[src/rtl/fifo_write_arbiter.sv]
// Round-robin write arbiter in front of a DEPTH-entry FIFO.
// Owns the write/read pointers and the occupancy count, and drives
// a one-cycle registered write port into an external storage array.
module fifo_write_arbiter #(
  parameter int NUM_WRITE_PORTS = 4,
  parameter int DATA_WIDTH      = 32,
  parameter int DEPTH           = 16,
  parameter int ADDR_WIDTH      = $clog2(DEPTH)
) (
  input  logic                                  clk,
  input  logic                                  rst,
  input  logic [NUM_WRITE_PORTS-1:0]            req,
  input  logic [NUM_WRITE_PORTS*DATA_WIDTH-1:0] req_data,
  output logic [NUM_WRITE_PORTS-1:0]            gnt,
  output logic                                  mem_wr_en,
  output logic [ADDR_WIDTH-1:0]                 mem_wr_addr,
  output logic [DATA_WIDTH-1:0]                 mem_wr_data,
  output logic [$clog2(NUM_WRITE_PORTS)-1:0]    mem_wr_src,
  input  logic                                  rd_en,
  output logic [ADDR_WIDTH-1:0]                 mem_rd_addr,
  output logic [ADDR_WIDTH:0]                   count,
  output logic                                  full,
  output logic                                  empty,
  output logic                                  underflow_err
);

  localparam int SRC_W = $clog2(NUM_WRITE_PORTS);
  localparam int OCC_W = ADDR_WIDTH + 2;

  // Registered state
  logic [SRC_W-1:0]      prio_q,    prio_d;
  logic [ADDR_WIDTH-1:0] wr_ptr_q,  wr_ptr_d;
  logic [ADDR_WIDTH-1:0] rd_ptr_q,  rd_ptr_d;
  logic [ADDR_WIDTH:0]   count_q,   count_d;
  logic                  wr_en_q,   wr_en_d;
  logic [ADDR_WIDTH-1:0] wr_addr_q, wr_addr_d;
  logic [DATA_WIDTH-1:0] wr_data_q, wr_data_d;
  logic [SRC_W-1:0]      wr_src_q,  wr_src_d;
  logic                  uf_q,      uf_d;

  // Arbitration results
  logic [DATA_WIDTH-1:0]      port_data [NUM_WRITE_PORTS];
  logic                       gnt_vld;
  logic [SRC_W-1:0]           gnt_idx;
  logic [SRC_W-1:0]           cand_idx;
  logic [DATA_WIDTH-1:0]      gnt_data;
  logic [NUM_WRITE_PORTS-1:0] gnt_vec;
  int                         cand;

  logic [OCC_W-1:0] occ;
  logic             full_w;
  logic             empty_w;
  logic             pop;

  // Unpack the flat payload bus into one word per requester
  for (genvar g = 0; g < NUM_WRITE_PORTS; g++) begin : g_unpack
    assign port_data[g] = req_data[g*DATA_WIDTH +: DATA_WIDTH];
  end

  // An in-flight write already owns a slot, so it counts towards full
  assign occ     = OCC_W'(count_q) + OCC_W'(wr_en_q);
  assign full_w  = (occ == OCC_W'(DEPTH));
  assign empty_w = (count_q == '0);
  assign pop     = rd_en && !empty_w;

  // Round-robin search starting at the priority pointer; nothing granted in reset or when full
  always_comb begin
    gnt_vld  = 1'b0;
    gnt_idx  = '0;
    cand_idx = '0;
    gnt_data = '0;
    gnt_vec  = '0;
    cand     = 0;
    if (!rst && !full_w) begin
      for (int k = 0; k < NUM_WRITE_PORTS; k++) begin
        cand = int'(prio_q) + k;
        if (cand >= NUM_WRITE_PORTS) cand = cand - NUM_WRITE_PORTS;
        cand_idx = SRC_W'(cand);
        if (!gnt_vld && req[cand_idx]) begin
          gnt_vld           = 1'b1;
          gnt_idx           = cand_idx;
          gnt_vec[cand_idx] = 1'b1;
          gnt_data          = port_data[cand_idx];
        end
      end
    end
  end

  // Next-state: write pipeline, priority rotation, pointers, occupancy, underflow
  always_comb begin
    prio_d    = prio_q;
    wr_ptr_d  = wr_ptr_q;
    rd_ptr_d  = rd_ptr_q;
    count_d   = count_q;
    wr_en_d   = gnt_vld;
    wr_addr_d = wr_addr_q;
    wr_data_d = wr_data_q;
    wr_src_d  = wr_src_q;
    uf_d      = uf_q;

    if (gnt_vld) begin
      wr_addr_d = wr_ptr_q;
      wr_data_d = gnt_data;
      wr_src_d  = gnt_idx;
      wr_ptr_d  = wr_ptr_q + 1'b1;
      prio_d    = (gnt_idx == SRC_W'(NUM_WRITE_PORTS - 1)) ? '0 : gnt_idx + 1'b1;
    end

    if (rd_en && empty_w) uf_d = 1'b1;
    if (pop) rd_ptr_d = rd_ptr_q + 1'b1;

    // The write registered last cycle commits at this edge
    case ({wr_en_q, pop})
      2'b10:   count_d = count_q + 1'b1;
      2'b01:   count_d = count_q - 1'b1;
      default: count_d = count_q;
    endcase
  end

  // State registers; reset drops any in-flight write
  always_ff @(posedge clk or posedge rst) begin
    if (rst) begin
      prio_q    <= '0;
      wr_ptr_q  <= '0;
      rd_ptr_q  <= '0;
      count_q   <= '0;
      wr_en_q   <= 1'b0;
      wr_addr_q <= '0;
      wr_data_q <= '0;
      wr_src_q  <= '0;
      uf_q      <= 1'b0;
    end else begin
      prio_q    <= prio_d;
      wr_ptr_q  <= wr_ptr_d;
      rd_ptr_q  <= rd_ptr_d;
      count_q   <= count_d;
      wr_en_q   <= wr_en_d;
      wr_addr_q <= wr_addr_d;
      wr_data_q <= wr_data_d;
      wr_src_q  <= wr_src_d;
      uf_q      <= uf_d;
    end
  end

  assign gnt           = gnt_vec;
  assign mem_wr_en     = wr_en_q;
  assign mem_wr_addr   = wr_addr_q;
  assign mem_wr_data   = wr_data_q;
  assign mem_wr_src    = wr_src_q;
  assign mem_rd_addr   = rd_ptr_q;
  assign count         = count_q;
  assign full          = full_w;
  assign empty         = empty_w;
  assign underflow_err = uf_q;

endmodule

[config.mk]
export PLATFORM = ihp-sg13g2
export DESIGN_NAME = fifo_write_arbiter
export DESIGN_NICKNAME = d
export VERILOG_FILES = /design/src/rtl/fifo_write_arbiter.sv
export SDC_FILE = /design/constraint.sdc
export NUM_CORES = 1
export LEC_CHECK = 0
export ABC_AREA = 1
export BUFFER_PORTS_ARGS = -buffer_cell sg13g2_buf_2
export CAP_MARGIN = 40
export CORE_AREA = 18 18 202 205
export CTS_CLUSTER_DIAMETER = 200
export DETAILED_ROUTE_END_ITERATION = 7
export DIE_AREA = 0 0 220 223
export PLACE_DENSITY = 0.48
export SLEW_MARGIN = 20
export SYNTH_ARGS = -nofsm -noshare
export SYNTH_HDL_FRONTEND = slang
export SYNTH_SLANG_ARGS = --single-unit
export TNS_END_PERCENT = 10
[constraint.sdc]
create_clock -name clk -period 3.3 [get_ports clk]
set_input_delay 0.165 -clock clk [delete_from_list [all_inputs] [get_ports clk]]
set_output_delay 0.165 -clock clk [all_outputs]
set_load 0.02 [all_outputs]
==> results of run 1 <==
-- cells by family (layout without fill, tap and decap cells) --
kind of cell	Yosys count	in the layout	synth area share, %
muxes	1	1	0.181
and+or+nand+nor	522	522	45.8
xor gates and xnor gates	14	14	2.03
buffers and inverters	149	377	12.0
DFF	55	55	26.9
AOI/OAI and AO/OA	143	143	13.0
-- critical path, cell delays in order, from the launching register on --
cell	delay [ps]
dfrbpq_1	260
inv_4	50
buf_1	150
nand2_1	70
nand2_1	100
nor2_1	70
nand2_1	40
nor2b_2	130
buf_1	210
buf_1	230
buf_1	220
buf_1	210
nand3_1	140
nor2_2	80
nor2b_2	30
-- Yosys cell counts, drive strengths merged --
library cell / n
a21o: 2
a21oi: 23
buf: 54
dfrbpq: 55
inv: 95
mux2: 1
nand2: 322
nand2b: 33
nand3: 49
nand4: 5
nor2: 72
nor2b: 38
nor3: 2
nor4: 1
o21ai: 118
xnor2: 9
xor2: 5
-- per-layer routing --
metal / vias to the layer above / part of all wire [%]
Metal5: - / 0
Metal4: 0 / 1.4
Metal3: 68 / 48
Metal2: 2545 / 51
Metal1: 3239 / -
-- layout make-up --
type                       count  area, µm²  area share (%)
multi-input combinational    680       6110            51.5
sequential                    55       2690            22.7
timing repair buffer         272       2320            19.5
inverter                      95        535            4.51
clock buffer                   9        212            1.79
clock inverter                 1       5.44          0.0458
-- through the flow --
stage                     hold slack, ps  worst slack [ps]
after global routing                 188               992
after CTS                            184              1190
final                                203              1200
after global placement               268              1310
after floorplan                      256              1280
after detailed placement             270              1200
-- path summary, 6_finish.rpt --
path                                startpoint              end  depth (start not counted)
worst min-delay path                     rd_en    underflow_err                          2
max in group asynchronous                  rst  mem_wr_data[10]                          5
worst max-delay path                 prio_q[0]  mem_wr_data[19]                         14
worst min register to register  mem_rd_addr[3]   mem_rd_addr[3]                          1
min in group asynchronous                  rst        prio_q[1]                          2
worst max register to register       prio_q[0]  mem_wr_data[19]                         14
-- power by group through the flow --
stage          sequential, mW  combinational (mW)  clock (mW)
2_1_floorplan            1.65                2.18           0
3_5_place_dp             1.53                2.99           0
3_3_place_gp             1.54                2.97           0
4_1_cts                  1.53                2.99       0.390
5_1_grt                  1.56                3.31       0.416
6_report                 1.52                2.95       0.376
-- state kept, by name, summed over array words and instances (netlist names) --
register,flops
count,5
mem_rd_addr,4
mem_wr_addr,4
mem_wr_data,32
mem_wr_en,1
mem_wr_src,2
prio_q,2
underflow_err,1
wr_ptr_q,4
-- cell usage in the layout (no fill, tap or decap), types with 23 or more instances in the layout --
cell	n
a21oi_1	23
buf_1	83
buf_2	189
dfrbpq_1	55
inv_1	92
nand2_1	233
nand2_2	89
nand2b_1	33
nand3_1	49
nor2_1	43
nor2_2	29
nor2b_2	34
o21ai_1	118
==> flow_summary.yaml, run 1 <==
run_status:
  run_status: "finished, final reports clean"
timing:
  finalSetupTns_ps: 0
  drv_fanout: 0
  period_share_pct: 63.7
  skew_ps: 3.46
  final.min_clock_period_ps: 2100
  setup_violations: 0
  max_freq_mhz: 475
  max-slew-margin-rel_pct: 88.8
  maxSlewViolCount: 0
  worst_slew_pin_slew_ps: 280
  hold_viol: 0
  rsz0062_at_grt: "false"
finish:
  n_antenna_cell: 0
  final_cells: 1112
  drive_gt1_share_pct: 31.8
  fill_cells: 2419
  area_delta_synth_final_pct: 18.7
  nNetsFinal: 1248
  final_util_pct: 35.0
  postLayoutCellArea_um2: 11900
logic_synthesis:
  netlist_area_um2: 10000
  ys_seq_area_share_pct: 26.9
  synthesis.nets: 1019
  yosys.area.top_type: "dfrbpq_1"
  synth_top_area_share_pct: 26.9
  synth.area.top_cells: "dfrbpq_1 (27%), nand2_1 (17%), o21ai_1 (11%)"
  ys_types: 26
  ys_ff_latch: 55
  syn_avg_cell_area_um2: 11.3
  synth_cells: 884
  ys_warn_count: 1
detailed_routing:
  final_antenna_net_count: 0
  first_pass_iters: 4
  wl_metal2_mm: 13.4
  drt-total-wl_mm: 26.4
  wl_per_cell_um: 23.7
  route.metal3.wl_mm: 12.6
  vias_per_cell: 5.26
  drt_iter0_drc: 220
  drc_errors: 0
  wl_metal4_um: 366
  vias: 5852
grt:
  antenna_found_initial: 0
  gr-max-usage-layer: "Metal2"
  gr-total-overflow: 0
  grt_use_metal2_pct: 16.9
  grt_pass1_vias: 6160
  grtUsageTotal_pct: 7.22
  use_metal4_pct: 0
  grt_max_degree: 9
  grt_use_metal3_pct: 12.5
  grt_pass1_wl_mm: 40.6
power_and_ir_drop:
  seqPwrFrac_pct: 31.4
  p_sw_share_pct: 44.0
  p_switching_mw: 2.13
  p_leak_nw: 1410
  power_density_nw_per_um2: 408
  p_comb_share_pct: 60.9
  clkPwrFrac_pct: 7.8
  power_mw: 4.84
  ir_drop_mv: 8.92
  intPower_mw: 2.71
min_path:
  worstHoldPathType: "input pin to flop"
critical_path:
  r2r_slack_ps: 1200
  crit_type: "flop to flop"
  critPathRequiredTime_ps: 3370
  cp.arrival_ps: 2180
  cp-start-kind: "flop"
  cp-end-kind: "flop"
  crit_path_max_fanout: 8
clocking:
  cts_sinks: 55
  cts_setup_buffers: 0
  clk_pin_slew_ps: 30
  clk_latency_ps: 180
  cts.path.max_buffers: 2
  htreeDepth: 3
  cts_buffers: 9
  cts.root.buffer_cell: "buf_8"
  tritoncts: "done"
  cts_hold_buf: 0
  ctsResizeCount: 0
floorplanning:
  row_count: 49
  coreArea_um2: 34000
  die_h_um: 223
  fp.dieW_um: 220
  die_area_um2: 49100
  taps: 0
  initial_core_util_pct: 29.5
  num_io_pins: 190
job:
  maxCapViolCount: 0
placed_design:
  dp_cells: 1102
  place_congestion: 0.569
  portBuffers: 189
  postPlaceCellArea_um2: 11700
  hpwl_mm: 22.6
No activity file was read; power rests on OpenSTA's default activity.
==> inputs of run 2 (changes only) <==
- ABC_AREA: 1 -> 0
- CORE_AREA: 18 18 202 205 -> 18 18 174 177
- DIE_AREA: 0 0 220 223 -> 0 0 192 195
- PLACE_DENSITY: 0.48 -> 0.53
- clock period: 3.3 -> 1.9 ns (I/O delays scaled with it)
==> flow_summary.yaml, run 2 <==
power_and_ir_drop:
  seqPwrFrac_pct: 49.6
  ir_drop_mv: 3.03
  p_switching_mw: 1.61
  p_leak_nw: 977
  p_sw_share_pct: 32.8
  power_density_nw_per_um2: 542
  intPower_mw: 3.29
  p_comb_share_pct: 37.5
  clkPwrFrac_pct: 12.9
clocking:
  cts_setup_buffers: 0
  cts_hold_buf: 0
  htreeDepth: 3
  clk_latency_ps: 180
  cts.root.buffer_cell: "buf_8"
  ctsResizeCount: 0
  cts_buffers: 9
  cts.path.max_buffers: 2
  tritoncts: "done"
  cts_sinks: 55
  clk_pin_slew_ps: 30
floorplanning:
  num_io_pins: 190
  initial_core_util_pct: 29.8
  taps: 0
  row_count: 41
  die_h_um: 195
  coreArea_um2: 24100
  die_area_um2: 37400
  fp.dieW_um: 192
finish:
  largest_register_ffs: 32
  final_common_cell: "buf_2"
  drive_gt1_share_pct: 30.8
  final_cell_mix: "buf_2 (196), buf_1 (71), o21ai_1 (59)"
  final_cells: 697
  area_delta_synth_final_pct: 25.8
  nNetsFinal: 833
  final_util_pct: 37.5
  n_antenna_cell: 0
critical_path:
  crit_type: "flop to flop"
  cp-end-kind: "flop"
  crit_path_max_fanout: 8
  cp-start-kind: "flop"
  critPathRequiredTime_ps: 1950
  cp.arrival_ps: 1660
logic_synthesis:
  synthFlopType: "dfrbpq_1"
  synth.most_common_cell: "o21ai_1"
  syn_avg_cell_area_um2: 15.1
  synthesis.nets: 611
  synth_top_area_share_pct: 37.5
  ys_seq_area_share_pct: 37.5
  ys_types: 34
  ys_warn_count: 1
  synth.area.top_cells: "dfrbpq_1 (37%), a221oi_1 (11%), a22oi_1 (8.0%)"
  synth_common_cells: "o21ai_1 (59), a221oi_1 (56), dfrbpq_1 (55)"
  yosys.area.top_type: "dfrbpq_1"
  synth_cells: 476
  ys_ff_latch: 55
  netlist_area_um2: 7190
timing:
  drv_fanout: 0
  max-slew-margin-rel_pct: 80.2
  period_share_pct: 85.2
  skew_ps: 2.89
  finalSetupTns_ps: 0
  max_freq_mhz: 618
  rsz0062_at_grt: "false"
  maxSlewViolCount: 0
  final.min_clock_period_ps: 1620
  worst_slew_pin_slew_ps: 497
  setup_violations: 0
  hold_viol: 0
detailed_routing:
  drt_iter0_drc: 434
  vias_per_cell: 6.87
  final_antenna_net_count: 0
  wl_per_cell_um: 34.5
  drc_errors: 0
  vias: 4785
  first_pass_iters: 5
  drt-total-wl_mm: 24.1
placed_design:
  place_congestion: 0.552
  hpwl_mm: 20.3
  portBuffers: 189
  dp_cells: 687
grt:
  grt_max_degree: 9
  grt_pass1_vias: 4830
  gr-total-overflow: 0
  antenna_found_initial: 0
  grt_pass1_wl_mm: 35.5
  grtUsageTotal_pct: 8.38
min_path:
  worstHoldPathType: "input pin to flop"
run_status:
  run_status: "finished, final reports clean"
job:
  maxCapViolCount: 0
[run 2: cell count changes after synthesis, moves of 17 or more]
cell      change
a21o_1       +24
a22oi_1      +53
nand2_1     -207
o21ai_1      -59
nand2_2      -88
a221oi_1     +56
a21oi_1      +28
nand2b_1     -32
nor2b_2      -34
buf_2        +17
nor2_2       -29
nand3_1      -41
inv_1        -84
[run 2: per-layer routing]
layer	vias to the layer above	global-route usage [%]	wire length (µm)
Metal3	203	13.4	10600
Metal2	2258	20.6	12400
Metal1	2314	-	-
Metal5	-	0	27
Metal4	10	0.244	1010
[run 2: layout make-up]
class,count,area (µm²)
clock buffer,9,212
fill,1621,15100
inverter,10,65.3
clock inverter,1,5.44
multi-input combinational,354,3760
timing repair buffer,268,2310
sequential,55,2690
[run 2: cells by family after synthesis]
family / after synthesis / share of synthesized area (%)
flip-flops: 55 / 37.5
XOR/XNOR: 13 / 2.63
buffers and inverters: 67 / 10.3
AND/OR/NAND/NOR: 91 / 10.7
AO/OA/AOI/OAI: 247 / 38.2
multiplexers: 3 / 0.757
[run 2: power by group through the flow]
stage,Clock (mW),Combinational [mW],Sequential (mW)
2_1_floorplan,0,0.967,2.58
3_3_place_gp,0,1.82,2.45
3_5_place_dp,0,1.83,2.45
4_1_cts,0.649,1.85,2.44
5_1_grt,0.689,2.01,2.48
6_report,0.632,1.84,2.43
[run 2: per-stage QoR]
step	hold WS (ps)	setup slack, ps	total power [mW]	cell area [µm²]
floorplan	220	471	3.55	7190
global placement	270	303	4.27	8830
detailed placement	275	300	4.29	8830
CTS	109	279	4.94	9040
global route	109	124	5.18	9040
finish	120	281	4.90	9040
[run 2: worst max-delay path, cell delays in order, from the launching register on]
cell      delay [ps]
dfrbpq_1         250
nand3_1          140
or3_1            180
nand3_1           70
a21o_1           200
buf_2            200
buf_2            150
buf_1            150
nand2_1           90
o21ai_1           50
[run 2: worst paths after layout]
path,from,to,depth (start not counted),slack (ps)
worst min register to register,mem_rd_addr[3],mem_rd_addr[3],1,280
worst min-delay path,rd_en,underflow_err,2,120
min in group asynchronous,rst,mem_wr_addr[0],2,200
max in group asynchronous,rst,mem_wr_data[20],5,990
worst max register to register,mem_wr_en,mem_wr_data[0],9,280
worst max-delay path,mem_wr_en,mem_wr_data[0],9,280
